### src/rtl/unidade_controle_multiciclo_if.sv
// Control/datapath bundle for the multicycle control unit:
// decoded IR fields and flags in, register strobes and mux selects out.
interface unidade_controle_multiciclo_if;
  logic [6:0] opcode;
  logic [2:0] funct3;
  logic       funct7_5;
  logic       zero;
  logic       mem_ready;
  logic       pc_write;
  logic       ir_write;
  logic       mdr_write;
  logic       aluout_write;
  logic       reg_write;
  logic       epc_write;
  logic       mem_read;
  logic       mem_write;
  logic       alu_src_a;
  logic [1:0] alu_src_b;
  logic [2:0] alu_op;
  logic [1:0] mem_to_reg;
  logic [1:0] pc_source;
  logic [3:0] state;

  modport master (
    input  opcode, funct3, funct7_5, zero, mem_ready,
    output pc_write, ir_write, mdr_write, aluout_write,
    output reg_write, epc_write, mem_read, mem_write,
    output alu_src_a, alu_src_b, alu_op, mem_to_reg,
    output pc_source, state
  );

  modport slave (
    output opcode, funct3, funct7_5, zero, mem_ready,
    input  pc_write, ir_write, mdr_write, aluout_write,
    input  reg_write, epc_write, mem_read, mem_write,
    input  alu_src_a, alu_src_b, alu_op, mem_to_reg,
    input  pc_source, state
  );
endinterface

### src/rtl/unidade_controle_multiciclo.sv
// Multicycle control FSM for the 64-bit processing unit.
// Define UC_TRAP_EN to route illegal instructions through a TRAP cycle.
module unidade_controle_multiciclo #(
  parameter logic [1:0] TRAP_VECTOR_SEL = 2'b10
) (
  input logic clk,
  input logic reset_n,
  unidade_controle_multiciclo_if.master bus
);

  typedef enum logic [3:0] {
    IDLE      = 4'd0,
    FETCH     = 4'd1,
    DECODE    = 4'd2,
    MEM_ADDR  = 4'd3,
    MEM_LOAD  = 4'd4,
    LOAD_WB   = 4'd5,
    MEM_STORE = 4'd6,
    EXEC_R    = 4'd7,
    EXEC_I    = 4'd8,
    ALU_WB    = 4'd9,
    BRANCH    = 4'd10,
    LUI_WB    = 4'd11,
    TRAP      = 4'd12
  } state_t;

  localparam logic [6:0] OP_R   = 7'b0110011;
  localparam logic [6:0] OP_I   = 7'b0010011;
  localparam logic [6:0] OP_LD  = 7'b0000011;
  localparam logic [6:0] OP_SD  = 7'b0100011;
  localparam logic [6:0] OP_BR  = 7'b1100011;
  localparam logic [6:0] OP_LUI = 7'b0110111;

  state_t cur, nxt;

  logic is_r, is_i, is_mem, is_br, is_lui;

  always_comb begin
    is_r   = (bus.opcode == OP_R) &&
             (bus.funct3 == 3'b000 ||
              bus.funct3 == 3'b111 ||
              bus.funct3 == 3'b110);
    is_i   = (bus.opcode == OP_I) &&
             (bus.funct3 == 3'b000);
    is_mem = (bus.opcode == OP_LD ||
              bus.opcode == OP_SD) &&
             (bus.funct3 == 3'b011);
    is_br  = (bus.opcode == OP_BR) &&
             (bus.funct3[2:1] == 2'b00);
    is_lui = (bus.opcode == OP_LUI);
  end

  always_ff @(posedge clk or negedge reset_n) begin
    if (!reset_n) cur <= IDLE;
    else          cur <= nxt;
  end

  always_comb begin
    nxt = IDLE;
    case (cur)
      IDLE:      nxt = FETCH;
      FETCH:     nxt = bus.mem_ready ? DECODE : FETCH;
      DECODE: begin
        unique case (1'b1)
          is_r:    nxt = EXEC_R;
          is_i:    nxt = EXEC_I;
          is_mem:  nxt = MEM_ADDR;
          is_br:   nxt = BRANCH;
          is_lui:  nxt = LUI_WB;
`ifdef UC_TRAP_EN
          default: nxt = TRAP;
`else
          default: nxt = FETCH;
`endif
        endcase
      end
      // opcode bit 5 separates sd from ld
      MEM_ADDR:  nxt = bus.opcode[5] ? MEM_STORE : MEM_LOAD;
      MEM_LOAD:  nxt = bus.mem_ready ? LOAD_WB : MEM_LOAD;
      LOAD_WB:   nxt = FETCH;
      MEM_STORE: nxt = bus.mem_ready ? FETCH : MEM_STORE;
      EXEC_R:    nxt = ALU_WB;
      EXEC_I:    nxt = ALU_WB;
      ALU_WB:    nxt = FETCH;
      BRANCH:    nxt = FETCH;
      LUI_WB:    nxt = FETCH;
      TRAP:      nxt = FETCH;
      default:   nxt = IDLE;
    endcase
  end

  always_comb begin
    bus.pc_write     = 1'b0;
    bus.ir_write     = 1'b0;
    bus.mdr_write    = 1'b0;
    bus.aluout_write = 1'b0;
    bus.reg_write    = 1'b0;
    bus.epc_write    = 1'b0;
    bus.mem_read     = 1'b0;
    bus.mem_write    = 1'b0;
    bus.alu_src_a    = 1'b0;
    bus.alu_src_b    = 2'b00;
    bus.alu_op       = 3'b000;
    bus.mem_to_reg   = 2'b00;
    bus.pc_source    = 2'b00;
    case (cur)
      FETCH: begin
        bus.mem_read  = 1'b1;
        bus.alu_src_b = 2'b01;
        bus.ir_write  = bus.mem_ready;
        bus.pc_write  = bus.mem_ready;
      end
      DECODE: begin
        bus.alu_src_b    = 2'b10;
        bus.aluout_write = 1'b1;
      end
      EXEC_R: begin
        bus.alu_src_a    = 1'b1;
        bus.aluout_write = 1'b1;
        case (bus.funct3)
          3'b000:  bus.alu_op = bus.funct7_5 ? 3'b001 : 3'b000;
          3'b111:  bus.alu_op = 3'b010;
          3'b110:  bus.alu_op = 3'b011;
          default: bus.alu_op = 3'b000;
        endcase
      end
      EXEC_I, MEM_ADDR: begin
        bus.alu_src_a    = 1'b1;
        bus.alu_src_b    = 2'b10;
        bus.aluout_write = 1'b1;
      end
      ALU_WB:  bus.reg_write = 1'b1;
      MEM_LOAD: begin
        bus.mem_read  = 1'b1;
        bus.mdr_write = bus.mem_ready;
      end
      LOAD_WB: begin
        bus.reg_write  = 1'b1;
        bus.mem_to_reg = 2'b01;
      end
      MEM_STORE: bus.mem_write = 1'b1;
      BRANCH: begin
        bus.alu_src_a = 1'b1;
        bus.alu_op    = 3'b001;
        bus.pc_source = 2'b01;
        bus.pc_write  = bus.funct3[0] ^ bus.zero;
      end
      LUI_WB: begin
        bus.reg_write  = 1'b1;
        bus.mem_to_reg = 2'b10;
      end
`ifdef UC_TRAP_EN
      TRAP: begin
        bus.epc_write = 1'b1;
        bus.pc_write  = 1'b1;
        bus.pc_source = TRAP_VECTOR_SEL;
      end
`endif
      default: ;
    endcase
  end

  assign bus.state = cur;

endmodule

### src/flat_wrapper.sv
// flat-port wrapper written by rule: the top's interface ports become plain ports
module unidade_controle_multiciclo_flat 
#(
  parameter logic [1:0] TRAP_VECTOR_SEL = 2'b10
)
  (clk, reset_n, bus_opcode, bus_funct3, bus_funct7_5, bus_zero, bus_mem_ready, bus_pc_write, bus_ir_write, bus_mdr_write, bus_aluout_write, bus_reg_write, bus_epc_write, bus_mem_read, bus_mem_write, bus_alu_src_a, bus_alu_src_b, bus_alu_op, bus_mem_to_reg, bus_pc_source, bus_state);
  unidade_controle_multiciclo_if bus_i ();
  input logic clk;
  input logic reset_n;
  input wire logic [$bits(bus_i.opcode)-1:0] bus_opcode;
  input wire logic [$bits(bus_i.funct3)-1:0] bus_funct3;
  input wire logic [$bits(bus_i.funct7_5)-1:0] bus_funct7_5;
  input wire logic [$bits(bus_i.zero)-1:0] bus_zero;
  input wire logic [$bits(bus_i.mem_ready)-1:0] bus_mem_ready;
  output wire logic [$bits(bus_i.pc_write)-1:0] bus_pc_write;
  output wire logic [$bits(bus_i.ir_write)-1:0] bus_ir_write;
  output wire logic [$bits(bus_i.mdr_write)-1:0] bus_mdr_write;
  output wire logic [$bits(bus_i.aluout_write)-1:0] bus_aluout_write;
  output wire logic [$bits(bus_i.reg_write)-1:0] bus_reg_write;
  output wire logic [$bits(bus_i.epc_write)-1:0] bus_epc_write;
  output wire logic [$bits(bus_i.mem_read)-1:0] bus_mem_read;
  output wire logic [$bits(bus_i.mem_write)-1:0] bus_mem_write;
  output wire logic [$bits(bus_i.alu_src_a)-1:0] bus_alu_src_a;
  output wire logic [$bits(bus_i.alu_src_b)-1:0] bus_alu_src_b;
  output wire logic [$bits(bus_i.alu_op)-1:0] bus_alu_op;
  output wire logic [$bits(bus_i.mem_to_reg)-1:0] bus_mem_to_reg;
  output wire logic [$bits(bus_i.pc_source)-1:0] bus_pc_source;
  output wire logic [$bits(bus_i.state)-1:0] bus_state;
  assign bus_i.opcode = bus_opcode;
  assign bus_i.funct3 = bus_funct3;
  assign bus_i.funct7_5 = bus_funct7_5;
  assign bus_i.zero = bus_zero;
  assign bus_i.mem_ready = bus_mem_ready;
  assign bus_pc_write = bus_i.pc_write;
  assign bus_ir_write = bus_i.ir_write;
  assign bus_mdr_write = bus_i.mdr_write;
  assign bus_aluout_write = bus_i.aluout_write;
  assign bus_reg_write = bus_i.reg_write;
  assign bus_epc_write = bus_i.epc_write;
  assign bus_mem_read = bus_i.mem_read;
  assign bus_mem_write = bus_i.mem_write;
  assign bus_alu_src_a = bus_i.alu_src_a;
  assign bus_alu_src_b = bus_i.alu_src_b;
  assign bus_alu_op = bus_i.alu_op;
  assign bus_mem_to_reg = bus_i.mem_to_reg;
  assign bus_pc_source = bus_i.pc_source;
  assign bus_state = bus_i.state;
  unidade_controle_multiciclo #(.TRAP_VECTOR_SEL(TRAP_VECTOR_SEL)) u_core (.clk(clk), .reset_n(reset_n), .bus(bus_i));
endmodule
### config.mk
export PLATFORM = asap7
export DESIGN_NAME = unidade_controle_multiciclo_flat
export DESIGN_NICKNAME = d
export VERILOG_FILES = /design/src/rtl/unidade_controle_multiciclo_if.sv /design/src/rtl/unidade_controle_multiciclo.sv /design/src/flat_wrapper.sv
export SDC_FILE = /design/constraint.sdc
export NUM_CORES = 1
export LEC_CHECK = 0
export ABC_CLOCK_PERIOD_IN_PS = 359
export BUFFER_PORTS_ARGS = -buffer_cell BUFx2_ASAP7_75t_R
export CORE_MARGIN = 1
export CORE_UTILIZATION = 49
export CORNER = TC
export DETAILED_ROUTE_END_ITERATION = 7
export GPL_TIMING_DRIVEN = 0
export MAX_ROUTING_LAYER = M5
export PLACE_DENSITY = 0.85
export SLEW_MARGIN = 5
export SYNTH_ARGS = -nofsm -noshare
export SYNTH_HDL_FRONTEND = slang
export SYNTH_SLANG_ARGS = --single-unit
### constraint.sdc
# times in ps, capacitances in fF
create_clock -name clk -period 359 [get_ports clk]
set_clock_uncertainty 5 [all_clocks]
set_input_delay 17.95 -clock clk [delete_from_list [all_inputs] [get_ports clk]]
set_output_delay 17.95 -clock clk [all_outputs]
set_load 1 [all_outputs]
==> out/summary.txt, run 1 <==
===============================================================================
Combined area of all synthesized cells                               8.72 sq um
Number of register bits inferred by synthesis                                 4
Chip height                                                             6.22 um
Capturing point of the worst reg2reg path                          u_core.bus.state[3]
Antenna violation net count after detailed routing                            0
Maximum ir drop on the vdd rail                                         3.96 mV
CP Data Required Time                                                    336 ps
Global placer's final weighted congestion                                 0.570
Number of primary I/O pins                                                   37
Worst path setup slack after routing                                     103 ps
Leading cell types in the layout, fill and taps excluded           BUFx2 (44), AND3x1 (11), INVx1 (11), AO21x1 (9)
Total power                                                            0.170 mW
Inserted Diodes                                                               0
Final period util                                                         0.713
Number of failing setup endpoints in the final timing report                  0
Worst slack at placement                                                 141 ps
Buffers from clock root to sink, at most                                      2
Crit path max-delay cell type                                       DFFASRHQNx1
FILL cells                                                                  111
Detailed-route DRC error count                                                0
Core Rows                                                                    15
Number of instances in the synthesized netlist                               87
Most heavily used metal layer in global routing                              M3
Power density over the cells                                       13500 nW/um^2
Count of clock tree sinks                                                     4
Remaining max-slew budget at the tightest pin                             0.825
Mean instance size in the synthesized netlist                       0.100 sq um
Run status                                                         finished, final reports clean
Root Driver                                                               BUFx2
Total wire length                                                        219 um
GR Layer Usage M4                                                        0.0267
List of cells traversed by the critical path                       INVx2, AND2x2, AND4x1, AO21x1, BUFx2
Launch point of the worst reg-to-reg path                          u_core.bus.state[1]
Sw frac                                                                   0.424
Post-Place Cell Area                                                 12.2 sq um
Share of power burned in the clock network                                0.080
Clock transition at the registers of the reported paths                   10 ps
Cell-internal power                                                   0.0977 mW
Mean number of vias per cell                                               5.96
Type of the setup path with the least slack                          reg -> out
Wire length per cell after detailed routing                             1.37 um
Detailed-route via count                                                    954
Final worst path period need                                             256 ps
Critical path fanouts, max                                                    5
Critical path arrival                                                    233 ps
Die outline area                                                     38.7 sq um
CTS Buf Count                                                                 3
Buffers added on ports                                                       33
Maximum number of pins on one net before global-route repair                 11
Max Transition Viols Final                                                    0
Portion of the post-synthesis area used by sequential elements            0.174
Length of the first detailed-routing pass in iterations                       2
Leakage component of the power                                          10.6 nW
Most common cell after layout, fill and taps aside                        BUFx2
Die W                                                                   6.22 um
Fraction of final layout cells sized beyond drive strength 1              0.508
Setup repair after global routing missed its margin                       false
Kind of start point of the critical path                                   flop
Skew-Pair Late Insertion Delay                                            35 ps
Placeable core region                                                16.8 sq um
Worst-Margin Slew                                                       56.1 ps
Layout-stage area growth over the synthesis result                        44.3%
Initial core utilization                                                  0.518
Wire length of the first global-routing pass                             363 um
Final hold vios                                                               0
Proportion of power drawn by flip-flops and latches                       0.160
Largest register FFs                                                          4
Sw Pwr                                                                0.0719 mW
M3 Usage GRT                                                              0.165
Number of distinct library cells after synthesis                             27
Critical path endpoint category                                    primary output
GRT Total Usage                                                          0.0987
Number of cells traversed by the worst register-to-register path              4
Number of H-tree branching levels                                             1
Total grt overflow                                                            0
Maxcap violations                                                             0
Type of the worst min-delay path                                    in -> async
Post-DP HPWL                                                             184 um
Highest cell delay on the worst timing path                               77 ps
Synth warn                                                                    1
Net total in the final layout                                               147
Setup total negative slack                                                 0 ps
R2r setup slk                                                            138 ps
Clock tree from TritonCTS                                                 built
Combinational share of power                                              0.760
Via count of the first global-routing pass                                  934
M2 capacity usage during global routing                                   0.144
Post-CTS setup-driven buffer insertion count                                  0
Highest achievable clock rate                                          3910 MHz
Post-layout instance area                                            12.6 sq um
Iteration-0 DRC count of the detailed router                                 34
===============================================================================
[power groups by stage]
stage | Sequential [mW] | Clock [mW] | Combinational (mW)
6_report | 0.0271 | 0.0136 | 0.129
3_3_place_gp | 0.0272 | 0 | 0.127
5_1_grt | 0.0277 | 0.0145 | 0.135
3_5_place_dp | 0.0272 | 0 | 0.129
2_1_floorplan | 0.0262 | 0 | 0.0903
4_1_cts | 0.0270 | 0.0137 | 0.129
[critical path, delay by kind of cell, from the launching register on]
kind                   cells  cell delay, ps
flip-flops                 1              77
AND/OR/NAND/NOR            2              61
buffers and inverters      2              42
AO/OA/AOI/OAI              1              18
[synthesized netlist by cell type]
cell / n / share of area
AND3x1: 11 / 0.11
OR2x2: 2 / 0.020
NAND3x1: 1 / 0.018
DFFASRHQNx1: 4 / 0.17
AO22x2: 1 / 0.017
NOR2x1: 1 / 0.010
INVx2: 2 / 0.013
BUFx3: 1 / 0.010
AO32x2: 1 / 0.015
INVx1: 11 / 0.055
NAND2x1: 5 / 0.050
XOR2x2: 1 / 0.018
TIEHIx1: 1 / 0.0050
AO33x2: 1 / 0.017
OA211x2: 1 / 0.013
AO21x1: 9 / 0.090
OA21x2: 6 / 0.070
AND2x2: 6 / 0.060
AND4x1: 2 / 0.023
OAI21x1: 1 / 0.013
OR3x1: 5 / 0.050
TIELOx1: 1 / 0.0050
AO22x1: 1 / 0.015
BUFx2: 6 / 0.050
OR5x1: 2 / 0.027
AO32x1: 1 / 0.013
OR4x1: 3 / 0.035
[logic make-up (layout without fill, tap and decap cells)]
logic type,after synthesis,after routing,share of synthesized area
other,2,7,0.0100
buffers and inverters,20,58,0.129
flip-flops,4,4,0.174
AND/OR/NAND/NOR,38,38,0.405
XOR/XNOR,1,1,0.0184
AO/OA/AOI/OAI,22,22,0.264
[per-stage QoR]
step	util	hold slack, ps	cells
after floorplan	-	-8.21	92
after global placement	0.726	7.45	155
after detailed placement	0.726	7.93	155
after CTS	0.747	0.638	160
after global routing	0.747	1.26	160
final	0.747	0.466	160
[timing repair]
item	4_1_cts	5_1_grt
hold buffers	2	0
endpoints found under the hold margin	4	0
gates resized for setup	0	0
[how the worst max path moves through the flow]
stage                     slack (ps)                start             endpoint  cells past startpoint
after detailed placement         141  u_core.bus.state[1]  u_core.bus.state[1]                      4
after floorplan                  153  u_core.bus.state[1]  u_core.bus.state[1]                      4
after CTS                        103  u_core.bus.state[0]         bus_pc_write                      5
after global placement           142  u_core.bus.state[1]  u_core.bus.state[1]                      4
final                            103  u_core.bus.state[0]         bus_pc_write                      5
after global routing              94  u_core.bus.state[0]         bus_pc_write                      5
[cell type report]
type,count,area (sq um),share of cell area
plain buffers,7,0.525,0.0417
clock buffers,3,0.219,0.0174
inverters,13,0.598,0.0475
multi-input cells,61,5.99,0.476
flip-flops and latches,4,1.52,0.121
well taps,30,0.875,0.0695
tie cells,7,0.306,0.0243
repair buffers,35,2.55,0.203
[layer usage]
metal | part of all wire | wire, um
M3 | 0.50 | 109
M2 | 0.32 | 70
M4 | 0.11 | 24
M7 | 0 | 0
M5 | 0.068 | 15
M6 | 0 | 0
Power figures use the tool's default switching activity.
==> run 2: changes to the inputs <==
--- a/config.mk
+++ b/config.mk
@@ -5,15 +5,15 @@
 export SDC_FILE = /design/constraint.sdc
 export NUM_CORES = 1
 export LEC_CHECK = 0
-export ABC_CLOCK_PERIOD_IN_PS = 359
+export ABC_CLOCK_PERIOD_IN_PS = 230
 export BUFFER_PORTS_ARGS = -buffer_cell BUFx2_ASAP7_75t_R
 export CORE_MARGIN = 1
-export CORE_UTILIZATION = 49
+export CORE_UTILIZATION = 41
 export CORNER = TC
 export DETAILED_ROUTE_END_ITERATION = 7
 export GPL_TIMING_DRIVEN = 0
 export MAX_ROUTING_LAYER = M5
-export PLACE_DENSITY = 0.85
+export PLACE_DENSITY = 0.76
 export SLEW_MARGIN = 5
 export SYNTH_ARGS = -nofsm -noshare
 export SYNTH_HDL_FRONTEND = slang
==> constraint.sdc (replaced) <==
# times in ps, capacitances in fF
create_clock -name clk -period 230 [get_ports clk]
set_clock_uncertainty 5 [all_clocks]
set_input_delay 11.5 -clock clk [delete_from_list [all_inputs] [get_ports clk]]
set_output_delay 11.5 -clock clk [all_outputs]
set_load 1 [all_outputs]
==> out/summary.txt, run 2 (synthesis gave the netlist of run 1 again) <==
===========================================================================
Cell-internal power                                                0.184 mW   +89%
Initial core utilization                                              0.445   -0.0728
Final hold vios                                                           0   unchanged
Sw frac                                                               0.401   -0.0229
Iteration-0 DRC count of the detailed router                             29   -15%
Total instance count after detailed placement                           157   +1.3%
Most common cell after layout, fill and taps aside                    BUFx2
Worst path setup slack after routing                               -6.38 ps   -110 ps
Area of the multi-input gates                                    6.11 sq um   +1.9%
Chip height                                                         6.61 um   +6.3%
Number of primary I/O pins                                               37   unchanged
Placeable core region                                            19.6 sq um   +16%
Final period util                                                      1.03
Number of failing setup endpoints in the final timing report              4   +4
Proportion of power drawn by flip-flops and latches                   0.129   -0.031
M4 wire length                                                        25 um   +4.2%
Failing checks                                                 setup timing
Root Driver                                                           BUFx2
Clock tree from TritonCTS                                             built
Detailed-route via count                                                964   +1.0%
Die outline area                                                 43.7 sq um   +13%
Length of routed wiring on M2                                         83 um   +19%
Launching element of the worst setup path                      u_core.bus.state[0]
Net total in the final layout                                           154   +4.8%
Max Transition Viols Final                                                0   unchanged
Inserted Diodes                                                           0   unchanged
Count of clock tree sinks                                                 4   unchanged
Buffers from clock root to sink, at most                                  2   unchanged
Worst slack at placement                                            10.1 ps   -131 ps
Remaining max-slew budget at the tightest pin                         0.830   +0.00569
Amount of wire on M3 after detailed routing                          113 um   +3.7%
Length of the first detailed-routing pass in iterations                   2   unchanged
Wire length per cell after detailed routing                         1.40 um   +2.5%
FILL cells                                                              138   +24%
Share of power burned in the clock network                            0.069   -0.011
Via count of the first global-routing pass                              888   -4.9%
Buffers added on ports                                                   33   unchanged
CTS Buf Count                                                             3   unchanged
Type of the setup path with the least slack                      reg -> out
Clock transition at the registers of the reported paths               10 ps   about the same
Maxcap violations                                                         0   unchanged
Type of the worst min-delay path                                in -> async
Leakage component of the power                                      12.6 nW   +18%
Highest achievable clock rate                                      4230 MHz
Setup repair after global routing missed its margin                    true
Final worst path period need                                         236 ps
Run status                                                     finished with violations
Core Rows                                                                16   +1
Post-DP HPWL                                                         185 um   +0.22%
Total grt overflow                                                        0   unchanged
Worst-Margin Slew                                                   54.3 ps   -1.82 ps
Reg area                                                         1.52 sq um   unchanged
Detailed-route DRC error count                                            0   unchanged
Post-layout instance area                                        13.6 sq um   +8.5%
Skew-Pair Late Insertion Delay                                        34 ps   about the same
Power density over the cells                                   22500 nW/um^2   +67%
Layout-stage area growth over the synthesis result                    56.5%
Post-Place Cell Area                                             12.3 sq um   +0.48%
Antenna violation net count after detailed routing                        0   unchanged
Layout Cells excl Fill                                                  169   +5.6%
Launch point of the worst reg-to-reg path                      u_core.bus.state[0]
Die W                                                               6.61 um   +6.3%
Critical path fanouts, max                                                5   unchanged
Number of H-tree branching levels                                         1   unchanged
CP Data Required Time                                                214 ps   -123 ps
Critical path arrival                                                220 ps   -13 ps
Sw Pwr                                                             0.123 mW   +71%
Kind of start point of the critical path                               flop
GRT Total Usage                                                      0.0870   -0.0117
Maximum ir drop on the vdd rail                                     8.76 mV   +120%
Critical path endpoint category                                primary output
Combinational share of power                                          0.803   +0.043
Mean number of vias per cell                                           5.70   -4.3%
Largest register FFs                                                      4   unchanged
Total wire length                                                    237 um   +8.2%
Maximum number of pins on one net before global-route repair             11   unchanged
Leading cell types in the layout, fill and taps excluded       BUFx2 (39), AND3x1 (11), BUFx3 (10), INVx1 (9), AO21x1 (9)
Fraction of final layout cells sized beyond drive strength 1          0.547   +0.0398
Wire length of the first global-routing pass                         370 um   +1.9%
Global placer's final weighted congestion                             0.551   -3.5%
===========================================================================
## run 2: repair_timing
action	4_1_cts	5_1_grt
gates resized for setup	6	6
setup buffers	1	5
setup endpoints to repair	9	12
pin swaps	1	3
endpoints found under the hold margin	4	0
hold buffers	3	0
## run 2: worst max-delay path, stage by stage, from the launching register on
cell and delay (ps):
DFFASRHQNx1 74, NOR2x1 24, AND3x1 27, AO33x2 41, BUFx3 19
## run 2: metal layers
layer	up-vias	GRT usage	part of all wire
M1	397	-	-
M2	488	0.132	0.35
M3	60	0.127	0.48
M4	19	0.0363	0.11
M5	0	0.0331	0.063
M6	0	-	0
M7	-	-	0
## run 2: final timing paths
kind,slack [ps],end,cells past startpoint
max in group asynchronous,193,u_core.bus.state[1],4
worst min register to register,105,u_core.bus.state[1],2
worst max register to register,19,u_core.bus.state[0],6
min in group clk,26,u_core.bus.state[3],4
worst max-delay path,-6,bus_alu_op[0],4
worst min-delay path,11,u_core.bus.state[2],4
## run 2: power groups by stage
| stage | Combinational [mW] | Clock (mW) | Sequential [mW] |
|---|---|---|---|
| CTS | 0.209 | 0.0212 | 0.0428 |
| detailed placement | 0.201 | 0 | 0.0427 |
| finish | 0.247 | 0.0211 | 0.0396 |
| floorplan | 0.141 | 0 | 0.0409 |
| global route | 0.256 | 0.0232 | 0.0401 |
| global placement | 0.199 | 0 | 0.0426 |
## run 2: final cells by class
| cell class | instances | share of cell area |
|---|---|---|
| well taps | 32 | 0.0684 |
| multi-input cells | 61 | 0.448 |
| plain buffers | 7 | 0.0502 |
| inverters | 13 | 0.0459 |
| tie cells | 7 | 0.0224 |
| clock buffers | 3 | 0.0160 |
| repair buffers | 42 | 0.238 |
| flip-flops and latches | 4 | 0.111 |
## run 2: through the flow
stage,setup TNS (ps),total power [mW],hold WS [ps],util
global placement,0,0.242,1.19,0.626
floorplan,0,0.182,-14.7,-
finish,-15.4,0.307,11.1,0.696
global route,-64.0,0.319,11.0,0.696
CTS,-39.1,0.273,10.3,0.658
detailed placement,0,0.244,1.54,0.626
